`src/rtl/edge_irq_controller.sv`:
```
// edge_irq_controller
//   Per-channel edge/level interrupt detection with pending latches, a fixed
//   priority arbiter (channel 0 highest) and a three-state request/service FSM
//   (IDLE -> REQ -> ACTIVE -> IDLE) towards a single CPU.
//
// Build option:
//   IRQ_SYNC_EN  defined   : each irqIn bit passes a 2-flop synchronizer before
//                            detection (irqReq four edges after the sampling edge).
//                undefined : irqIn feeds detection directly (synchronous sources
//                            only, irqReq two edges after the sampling edge).
//
// Ports:
//   clk        sole clock, rising edge
//   rst        synchronous active-high reset
//   irqIn      raw interrupt sources
//   cfgWe      one-cycle config write strobe
//   cfgAddr    0=enable, 1=mode (1=level), 2=polarity (1=falling/low), 3=pending W1C
//   cfgData    config write data
//   irqAck     CPU accepts the presented request
//   irqDone    CPU end of service
//   irqReq     request to CPU (REQ state)
//   irqId      channel requested or in service
//   irqActive  service in progress (ACTIVE state)
//   pending    raw pending bits
module edge_irq_controller #(
    parameter int NUM_IRQ = 8,
    parameter int ID_W    = 3
) (
    input  logic               clk,
    input  logic               rst,
    input  logic [NUM_IRQ-1:0] irqIn,
    input  logic               cfgWe,
    input  logic [1:0]         cfgAddr,
    input  logic [NUM_IRQ-1:0] cfgData,
    input  logic               irqAck,
    input  logic               irqDone,
    output logic               irqReq,
    output logic [ID_W-1:0]    irqId,
    output logic               irqActive,
    output logic [NUM_IRQ-1:0] pending
);

    typedef enum logic [1:0] {
        S_IDLE   = 2'd0,
        S_REQ    = 2'd1,
        S_ACTIVE = 2'd2
    } state_t;

    state_t             state;
    logic [NUM_IRQ-1:0] enable;
    logic [NUM_IRQ-1:0] mode;
    logic [NUM_IRQ-1:0] polarity;
    logic [NUM_IRQ-1:0] cond;
    logic [NUM_IRQ-1:0] hist;

    logic [NUM_IRQ-1:0] act_now;
    logic [NUM_IRQ-1:0] act_old;
    logic [NUM_IRQ-1:0] edge_evt;
    logic [NUM_IRQ-1:0] id_mask;
    logic [NUM_IRQ-1:0] w1c;
    logic [NUM_IRQ-1:0] ack_clr;
    logic [NUM_IRQ-1:0] req_vec;
    logic [NUM_IRQ-1:0] pending_next;
    logic               cur_live;
    logic               accept;

    function automatic logic [ID_W-1:0] lowest_index(input logic [NUM_IRQ-1:0] vec);
        logic [ID_W-1:0] idx;
        idx = '0;
        // Scan downwards so the lowest set index is the last one written.
        for (int i = NUM_IRQ - 1; i >= 0; i--) begin
            if (vec[i]) idx = ID_W'(i);
        end
        return idx;
    endfunction

`ifdef IRQ_SYNC_EN
    logic [NUM_IRQ-1:0] sync1;
    logic [NUM_IRQ-1:0] sync2;

    always_ff @(posedge clk) begin
        if (rst) begin
            sync1 <= '0;
            sync2 <= '0;
        end else begin
            sync1 <= irqIn;
            sync2 <= sync1;
        end
    end

    assign cond = sync2;
`else
    assign cond = irqIn;
`endif

    // Detection works on "active" values (polarity folded in), so an edge is
    // simply inactive-last-cycle followed by active-this-cycle.
    assign act_now  = cond ^ polarity;
    assign act_old  = hist ^ polarity;
    assign edge_evt = act_now & ~act_old & ~mode;

    // One-hot of the current channel; avoids indexing past NUM_IRQ when
    // 2^ID_W > NUM_IRQ.
    assign id_mask  = NUM_IRQ'(1) << irqId;
    assign cur_live = |(pending & enable & id_mask);
    assign accept   = (state == S_REQ) && irqAck && cur_live;
    assign w1c      = (cfgWe && cfgAddr == 2'd3) ? cfgData : '0;
    assign ack_clr  = accept ? id_mask : '0;
    assign req_vec  = pending & enable;

    // Level channels track the active level; edge channels latch, with a new
    // edge overriding any clear in the same cycle.
    assign pending_next = (mode & act_now)
                        | (~mode & (edge_evt | (pending & ~(w1c | ack_clr))));

    always_ff @(posedge clk) begin
        if (rst) begin
            hist     <= '0;
            pending  <= '0;
            enable   <= '0;
            mode     <= '0;
            polarity <= '0;
        end else begin
            hist    <= cond;
            pending <= pending_next;
            if (cfgWe) begin
                case (cfgAddr)
                    2'd0:    enable   <= cfgData;
                    2'd1:    mode     <= cfgData;
                    2'd2:    polarity <= cfgData;
                    default: ;
                endcase
            end
        end
    end

    always_ff @(posedge clk) begin
        if (rst) begin
            state     <= S_IDLE;
            irqReq    <= 1'b0;
            irqActive <= 1'b0;
            irqId     <= '0;
        end else begin
            case (state)
                S_IDLE: begin
                    if (|req_vec) begin
                        state  <= S_REQ;
                        irqReq <= 1'b1;
                        irqId  <= lowest_index(req_vec);
                    end
                end
                S_REQ: begin
                    // Withdrawal takes precedence: an ack for a request that
                    // has just vanished is not honoured.
                    if (!cur_live) begin
                        state  <= S_IDLE;
                        irqReq <= 1'b0;
                    end else if (irqAck) begin
                        state     <= S_ACTIVE;
                        irqReq    <= 1'b0;
                        irqActive <= 1'b1;
                    end
                end
                S_ACTIVE: begin
                    if (irqDone) begin
                        state     <= S_IDLE;
                        irqActive <= 1'b0;
                    end
                end
                default: begin
                    state     <= S_IDLE;
                    irqReq    <= 1'b0;
                    irqActive <= 1'b0;
                end
            endcase
        end
    end

endmodule

```
`config.mk`:
```
export PLATFORM = ihp-sg13g2
export DESIGN_NAME = edge_irq_controller
export DESIGN_NICKNAME = d
export VERILOG_FILES = /design/src/rtl/edge_irq_controller.sv
export SDC_FILE = /design/constraint.sdc
export NUM_CORES = 1
export LEC_CHECK = 0
export BUFFER_PORTS_ARGS = -buffer_cell sg13g2_buf_2
export CAP_MARGIN = 0
export CORE_ASPECT_RATIO = 2
export CORE_MARGIN = 30
export CORE_UTILIZATION = 55
export CTS_BUF_LIST = sg13g2_buf_4
export DETAILED_ROUTE_END_ITERATION = 12
export GPL_ROUTABILITY_DRIVEN = 0
export PLACE_DENSITY = 0.9
export SYNTH_ARGS = -nofsm -noshare
export SYNTH_HDL_FRONTEND = slang
export SYNTH_SLANG_ARGS = --single-unit
```
`constraint.sdc`:
```
create_clock -name clk -period 3 [get_ports clk]
set_input_delay 0.15 -clock clk [delete_from_list [all_inputs] [get_ports clk]]
set_output_delay 0.15 -clock clk [all_outputs]
set_load 0.02 [all_outputs]
```
======== Word-level counts from Yosys, hierarchy flattened ========
Cells that the tools add are included.
word-level totals
  RAM bits ................................ 0
  latch bits .............................. 0
  word-level logic and storage cells ...... 74
  bits in registers ....................... 47
  bits of input ports ..................... 23
  memories kept ........................... 0
  memory bits (read-only) ................. 0
cells by class
  bitwise logic cells ..................... 17
  divide/modulo/power cells ............... 0
  shifts and indexed selects .............. 1
  order comparisons ....................... 0
  multiply operators ...................... 0
  reduce and logical (&&, ||, !) cells .... 14
  add/subtract/negate cells ............... 0
  multiplexer cells ....................... 23
  equal/unequal tests ..................... 10
operators with widths
  cell                                                                    number
  8-bit bitwise AND                                                       7
  3-bit two-way mux                                                       8
  8-bit inverter                                                          3
  8-bit OR                                                                3
  8-bit two-way mux                                                       2
  8-bit OR reduction                                                      2
  8-bit XOR                                                               2
  2-bit two-way mux                                                       4
  2-bit != test (second input constant)                                   4
  2-bit AND reduction                                                     4
  1-bit by 3-bit << shifter with 8-bit output (first input constant)      1
  2-bit equality test (second input constant)                             3
  1-bit two-way mux                                                       6
  1-bit case mux with 3 select lines                                      2
  2-bit case mux with 3 select lines                                      1
  3-bit AND reduction                                                     2
  2-bit by 1-bit equality test with 1-bit output (second input constant)  2
  2-bit logical NOT                                                       2
  4-bit AND reduction                                                     1
  1-bit logical AND                                                       3
  3-bit != test (second input constant)                                   1
  1-bit inverter                                                          2

======== Longest topological paths before layout ========
Gate-level depths: netlist of run 1.
  depth in word-level cells ............... 11
  mapped depth ............................ 6
  gate-level depth less buffers ........... 5

======== Worst setup path before layout of run 1 ========
OpenSTA, ideal clock, no wires.
  path kind ............................... flip-flop to flip-flop
  from .................................... register pending[1]
  to ...................................... register state[0]
  clock period less this slack ............ 1.059 ns
  buffers on the path ..................... 0
  arrival ................................. 0.934 ns
  cell stages (with the launch flop) ...... 6
  setup slack ............................. 1.941 ns
  required time ........................... 2.876 ns
  path through ............................ dfrbpq_1 -> and2_2 -> mux4_1 -> nand3_1 -> a21o_1 -> a21oi_2
on the way
  cells in the longest elaborated chain, start to end .. 5
  elaborated cells on any way between the ends .. 9
ends and longest elaborated chain
  what                                                                                        RTL line  RTL
  start: declaration                                                                          40        output logic [NUM_IRQ-1:0] pending
  start signal: assignment                                                                    125       pending <= pending_next;
  8-bit bitwise AND (*)                                                                       105, 109
  8-bit bitwise AND                                                                           105       assign cur_live = |(pending & enable & id_mask);
  8-bit OR reduction                                                                          105
  3-bit != test (no line) / 2-bit two-way mux (equally long branches)                         -
  3-bit AND reduction (no line) / 2-bit case mux with 3 select lines (equally long branches)  -
  end signal: assignment                                                                      139       state <= S_IDLE;
  end signal: assignment                                                                      147       state <= S_REQ;
  end signal: assignment                                                                      156       state <= S_IDLE;
  end: declaration                                                                            49        state_t state;
Mark *: on every way between the ends. The rest lies on a longest branch, timed or not.
A chain may end at the register's enable or synchronous reset.

======== Worst setup path in the final report of run 1 ========
  from .................................... register irqId[1]
  to ...................................... register state[1]
on the way
  cells in the longest elaborated chain, start to end .. 5
  elaborated cells on any way between the ends .. 7
ends and longest elaborated chain
  what                                                                                        RTL line  RTL
  start: declaration                                                                          38        output logic [ID_W-1:0] irqId,
  start signal: assignment                                                                    149       irqId <= lowest_index(req_vec);
  1-bit by 3-bit << shifter with 8-bit output (*)                                             104       assign id_mask = NUM_IRQ'(1) << irqId;
  8-bit bitwise AND (*)                                                                       105
  8-bit OR reduction (*)                                                                      105
  3-bit != test (no line) / 2-bit two-way mux (equally long branches)                         -
  3-bit AND reduction (no line) / 2-bit case mux with 3 select lines (equally long branches)  -
Marked as above.

==> summary.txt, run 1 <==
Routing
  – Via/cell ratio: just under 6
  – DRC violation total after the first TritonRoute iteration: 167
  – DR WL Metal3: approximately 3.2 mm
  – Routed length on Metal4: approximately 440 µm
  – Final wirelength: about 8.7 mm
  – Drt wl/cell: between 20 and 25 µm
  – Drt pass-1 iters: 4
  – Metal2 Wirelength: a little over 5 mm
  – Drt drc: 0
  – Remaining antenna violation count: 0
  – Routed vias: about 2,200

Critical path
  – CP max FO: 8
  – Worst EP required: between 3 and 4 ns
  – Startpoint types: register
  – CP Data Arrival Time: about 1.3 ns
  – Worst Setup Path Type: register to register
  – Critical Path Sink Type: register

Timing
  – Crit path time final: approximately 1.2 ns
  – Setup repair after global routing missed its margin: false
  – Slew HR: a little over four fifths
  – Final Cycle Share: between 30 and 40%
  – Max-fanout violation count: 0
  – Setup violators final: 0
  – Clk_skew: between 0.004 and 0.005 ns
  – Final hold vios: 0
  – Final TNS setup: 0 ns
  – Final slew viol count: 0
  – F_max: about 860 MHz
  – Worst Tran Pin Value: roughly 0.42 ns

Min path
  – Hold Crit Class: input port to register

Clocking
  – H-tree depth: 3
  – Clk buf depth: 2
  – Clk root buf: buf_4
  – CTS Buf Count: 9
  – Clock input transition at the sequential cells of the worst setup and hold paths: approximately 0.04 ns
  – Setup Buffers After CTS: 0
  – PostCTS Resize Cnt: 0
  – Clock Sink Count: 47
  – Post-CTS Hold Fix Bufs: 0
  – Worst skew pair latency: 0.23 ns
  – CTS tree: built

Die
  – Starting density of the core: 56.59%
  – Chip Height: around 190 µm
  – Die X: roughly 120 µm
  – Tapcells: 0
  – Die ar.: between 0.02 and 0.025 mm²
  – # rows: 33
  – Ports: 36
  – Core ar.: 0.007904 mm²

Final layout
  – Nets@finish: 394
  – Ant. Diodes: 0
  – Multi-input gate area: between 0.002 and 0.0025 mm²
  – Core Util, Final: 66.16%
  – Fill cell count: 409
  – Share of cells above drive strength 1: 12.97%
  – Area grow syn2layout: 16.92%
  – Reg area: 0.002302 mm²

Synthesis
  – Main synth FF type: dfrbpq_1
  – Synth top cells by count: nand2_1 (63), dfrbpq_1 (47), a21oi_1 (37)
  – Ys Warns: 1
  – Cell Area, Synth: 0.004472 mm²
  – Top cells by area, synth: dfrbpq_1 (51%), nand2_1 (10%), a21oi_1 (7.5%)
  – Area share of the largest cell type after synthesis: between 50% and 60%
  – Most numerous cell in the Yosys netlist: nand2_1
  – Yosys cell types: 29
  – Seq/Total Area, Yosys: about half
  – Syn Inst Count: between 200 and 300
  – Post-synth top area cell: dfrbpq_1
  – Avg Inst Size Synth: 15.92 µm²
  – #FFs+latches synth: 47

GRT
  – First-pass GRT wire length: 13.74 mm
  – Antenna violations before repair: 0
  – Grt ovf: 0
  – Global Route Usage Sum: 5.329%
  – Largest net degree at the start of global routing: 9
  – Number of global-route vias before repair: between 2,000 and 2,500

Power
  – Worst vdd ir: between 1500 and 2000 µV
  – Internal Power: approximately 1.0 mW
  – Flop pwr share: 72.0%
  – Combinational share of power: under 10%
  – Clock share of power: between 10% and 20%
  – NetSw: between 0.2 and 0.25 mW
  – P per Cell Area: roughly 240 mW/mm²
  – Leak Pwr: between 150 and 200 nW
  – Switch share: between 15 and 20%

Place
  – Port bufs: 35
  – Hpwl dp: between 7 and 8 mm

Outcome
  – Run status: complete, no violations

Flow run
  – MaxCap Viol Count: 0
[area by class of cell]
| type | instances | area share (%) |
|---|---|---|
| tie cells | 47 | 6.523 |
| flip-flops and latches | 47 | 44.03 |
| clock buffers | 9 | 2.498 |
| inverters | 6 | 0.6246 |
| repair buffers | 42 | 7.044 |
| clock inverters | 1 | 0.1041 |
| multi-input cells | 218 | 39.17 |
[power by group through the flow]
stage	Sequential, mW	Clock (mW)	Combinational (mW)
floorplan	0.907	0	0.0626
detailed placement	0.906	0	0.106
finish	0.895	0.240	0.107
global route	0.896	0.272	0.120
CTS	0.895	0.248	0.107
global placement	0.904	0	0.104
[sequential cells by signal (all words and copies together), names as in the netlist]
name / count
state: 2
pending: 8
enable: 8
hist: 8
irqId: 3
irqReq: 1
mode: 8
polarity: 8
irqActive: 1
[metal layers]
| metal | global-route usage [%] | up-vias | part of all wire (%) |
|---|---|---|---|
| Metal3 | 6.788 | 69 | 36 |
| Metal5 | 0 | - | 0 |
| Metal4 | 0.4315 | 0 | 5.0 |
| Metal1 | - | 1135 | - |
| Metal2 | 15.14 | 976 | 59 |
[metrics by stage]
step | worst slack, ns | hold slack, ns | cells | instance area, µm² | power [mW]
after detailed placement | 1.861 | 0.2953 | 360 | 5093 | 1.012
after CTS | 1.837 | 0.05494 | 370 | 5229 | 1.250
after global routing | 1.767 | 0.05216 | 370 | 5229 | 1.288
final | 1.837 | 0.06907 | 370 | 5229 | 1.243
after global placement | 1.902 | 0.2847 | 360 | 5093 | 1.008
after floorplan | 1.942 | 0.2401 | 327 | 4806 | 0.9699
[worst max-delay path: stages, from the launching register on]
cell and delay [ns]:
dfrbpq_1 0.31, mux4_1 0.22, nand3_1 0.25, a21o_1 0.20, a21oi_1 0.07
[layout by cell type (no fill, tap or decap)]
cell type	n
nand2_1	63
dfrbpq_1	47
tiehi	47
a21oi_1	37
buf_2	35
nor2b_1	20
nor2_1	14
o21ai_1	14
nand2b_1	12
buf_4	9
and2_1	7
inv_1	7
a22oi_1	7
buf_1	7
a221oi_1	6
nand3_1	5
nor3_1	5
nand3b_1	5
mux2_1	3
and3_1	3
or2_1	3
xnor2_1	3
and2_2	2
mux4_1	2
a21o_1	2
or4_1	1
nor2b_2	1
xor2_1	1
or3_1	1
a21oi_2	1
[final timing paths]
| path | from | to | slack, ns | depth (start not counted) |
|---|---|---|---|---|
| hold reg to reg | enable[0]$_SDFFE_PP0P_ | enable[0]$_SDFFE_PP0P_ | 0.30 | 2 |
| setup reg to reg | irqId[1]$_SDFFE_PP0P_ | state[1]$_SDFFE_PP0P_ | 1.84 | 4 |
| hold / removal | rst | enable[6]$_SDFFE_PP0P_ | 0.07 | 2 |
| setup / recovery | irqId[1]$_SDFFE_PP0P_ | state[1]$_SDFFE_PP0P_ | 1.84 | 4 |
[logic make-up (layout without fill, tap and decap cells)]
kind of cell    Yosys count  in the layout  synth area share, %
compound gates           67             67                14.88
xor+xnor                  4              4                1.298
buf+inv                  15             58                2.556
flops                    47             47                51.48
mux                       5              5                2.921
other cells               1             47               0.1623
simple gates            142            142                26.70
Note: power is estimated with default switching activity, not from simulation.
==> run 2: changes to the inputs <==
- clock period: 3 -> 1.1 ns (I/O delays scaled with it)
==> run 2 against run 1 <==
  * Global-route usage rose by 0.30 points
  * Maximum frequency rose by 8.6%
  * Critical path depth rose by 2
  * Wire length rose by 5.8%
  * Core utilization rose by 4.0 points
  * Non-clock buffer count rose by 26
  * Via count rose by 4.1%
  * Count of clock-buffer cells in the layout did not move
  * Sequential share of layout area fell by 2.4 points
  * Largest cell class unchanged
  * Largest power group unchanged
==> summary.txt, run 2 (synthesis gave the netlist of run 1 again) <==
Timing
  – Crit path setup slack, layout: 0.02941 ns (-1.808 ns)
  – WHS: 0.01159 ns (-0.05748 ns)
  – Slew HR: 90.03% (+6.6 points)
  – F_max: 934.1 MHz (+8.6%)
  – Setup repair after global routing missed its margin: false
  – Final Cycle Share: 97.33% (+59 points)
  – Crit path time final: 1.071 ns (-0.09201 ns)
  – Final TNS setup: 0 ns (unchanged)
  – Worst Tran Pin Value: 0.2500 ns (-0.1652 ns)
  – Final slew viol count: 0 (unchanged)
  – Setup violators final: 0 (unchanged)
  – Max-fanout violation count: 0 (unchanged)
  – Clk_skew: 0.004513 ns (-0.00007486 ns)
  – Final hold vios: 0 (unchanged)

Critical path
  – Startpoint types: register
  – Cells along the critical path: and2_2, mux4_1, nand3_1, buf_2, a21o_1, a21oi_1
  – RR Endpoint: irqActive$_SDFFE_PP0P_
  – FF-to-FF path depth: 6 (+2)
  – Crit path max-delay cell type: dfrbpq_1
  – Max incr delay on CP: 0.19 ns (-0.12 ns)
  – Worst Setup Path Type: register to register
  – Buf/Inv on CP: 1 (+1)
  – CP max FO: 6 (-2)
  – WP depth: 6 (+2)
  – Top delay family on crit path: compound AO/OA/AOI/OAI gates
  – R2R Setup Slk: 0.03 ns (-1.81 ns)
  – Worst EP required: 1.20 ns (-1.91 ns)
  – RR Startpoint: pending[3]$_SDFF_PP0_
  – Worst Setup SP: pending[3]$_SDFF_PP0_
  – CP Data Arrival Time: 1.17 ns (-0.10 ns)
  – Critical Path Sink Type: register

Min path
  – Hold Path Origin: cfgData[2]
  – Worst Hold Endpoint: enable[2]$_SDFFE_PP0P_
  – Worst hold path stage count: 3 (+1)
  – Hold Crit Class: input port to register

Power
  – Leak Pwr: 171.2 nW (-8.8%)
  – Worst vdd ir: 4769 µV (+140%)
  – P per Cell Area: 622.4 mW/mm² (+160%)

Outcome
  – Run status: complete, no violations

Clocking
  – Clock Sink Count: 47 (unchanged)
  – Worst skew pair latency: 0.24 ns (about the same)
  – H-tree depth: 3 (unchanged)
  – CTS Buf Count: 9 (unchanged)
  – Clk root buf: buf_4
  – CTS tree: built
  – Clock input transition at the sequential cells of the worst setup and hold paths: 0.05 ns (about the same)
  – Clk buf depth: 2 (unchanged)

Routing
  – Routed length on Metal4: 721 µm (+64%)
  – DR WL Metal3: 3.238 mm (+2.2%)
  – Drt pass-1 iters: 4 (unchanged)
  – Final wirelength: 9.217 mm (+5.8%)
  – Drt wl/cell: 23.28 µm (-1.2%)
  – Remaining antenna violation count: 0 (unchanged)
  – Metal2 Wirelength: 5.258 mm (+3.0%)
  – Top Layer Used: Metal4
  – DRC violation total after the first TritonRoute iteration: 112 (-33%)
  – Routed vias: 2,269 (+4.1%)
  – Via/cell ratio: 5.730 (-2.8%)
  – Drt drc: 0 (unchanged)

Die
  – Starting density of the core: 56.59% (unchanged)
  – Die ar.: 0.02321 mm² (unchanged)
  – Core ar.: 0.007904 mm² (unchanged)
  – Ports: 36 (unchanged)
  – Die X: 123.8 µm (unchanged)
  – # rows: 33 (unchanged)
  – Tapcells: 0 (unchanged)
  – Chip Height: 187.5 µm (unchanged)

GRT
  – First-pass GRT wire length: 14.34 mm (+4.3%)
  – Global Route Usage Sum: 5.625% (+0.30 points)
  – Number of global-route vias before repair: 2,120 (-1.1%)
  – Largest net degree at the start of global routing: 9 (unchanged)
  – Antenna violations before repair: 0 (unchanged)
  – Grt ovf: 0 (unchanged)

Final layout
  – Most common cell after layout, fill and taps aside: nand2_1
  – Nets@finish: 420 (+6.6%)
  – Most frequent cells in the layout: nand2_1 (63), tiehi (47), dfrbpq_1 (44)
  – Share of cells above drive strength 1: 13.13% (+0.16 points)
  – Area grow syn2layout: 23.94%
  – Ant. Diodes: 0 (unchanged)

Flow run
  – MaxCap Viol Count: 0 (unchanged)

Place
  – Port bufs: 35 (unchanged)
  – Hpwl dp: 7.408 mm (+4.4%)
  – Place WS: 0.01780 ns (-1.843 ns)
run 2: worst min-delay path, cell delays in order:
cell and delay, ns:
buf_2 0.08, nand2_1 0.04, a21oi_1 0.05
run 2: layout make-up:
class                   instances  area, µm²
repair buffers                 68      676.8
multi-input cells             218       2048
flip-flops and latches         47       2308
clock buffers                   9      130.6
fillers                       403       2361
tie cells                      47      341.1
inverters                       6      32.66
clock inverters                 1      5.443
run 2: what timing repair did:
action,in CTS,in global routing
hold buffers,11,2
setup buffers,0,1
gates resized for setup,1,3
hold endpoints to repair,10,2
pin swaps,0,1
endpoints found under the setup margin,1,3
run 2: worst max path at each step:
| stage | slack (ns) | to |
|---|---|---|
| floorplan | 0.04 | state[0]$_SDFFE_PP0P_ |
| global placement | 0.08 | irqActive$_SDFFE_PP0P_ |
| detailed placement | 0.02 | irqActive$_SDFFE_PP0P_ |
| CTS | 0.03 | irqActive$_SDFFE_PP0P_ |
| global route | 0.0006 | pending[6]$_SDFF_PP0_ |
| finish | 0.03 | irqActive$_SDFFE_PP0P_ |
run 2: per-stage QoR:
stage	power (mW)	std cells	util (%)	cell area (µm²)
6_report	3.450	396	70.13	5543
5_1_grt	3.572	396	70.13	5543
4_1_cts	3.458	393	69.56	5498
3_5_place_dp	2.771	372	65.54	5180
3_3_place_gp	2.757	372	65.54	5180
2_1_floorplan	2.645	327	-	4806
run 2: metal layers:
metal / up-vias / track usage (%)
Metal3: 92 / 6.878
Metal4: 0 / 0.03922
Metal1: 1187 / -
Metal2: 990 / 16.77
Metal5: - / 0
run 2: report_power, final:
part	switching [mW]	total, mW	internal [mW]
clock network	0.371	0.675	0.303
registers	0.0405	2.44	2.40
logic	0.179	0.336	0.157
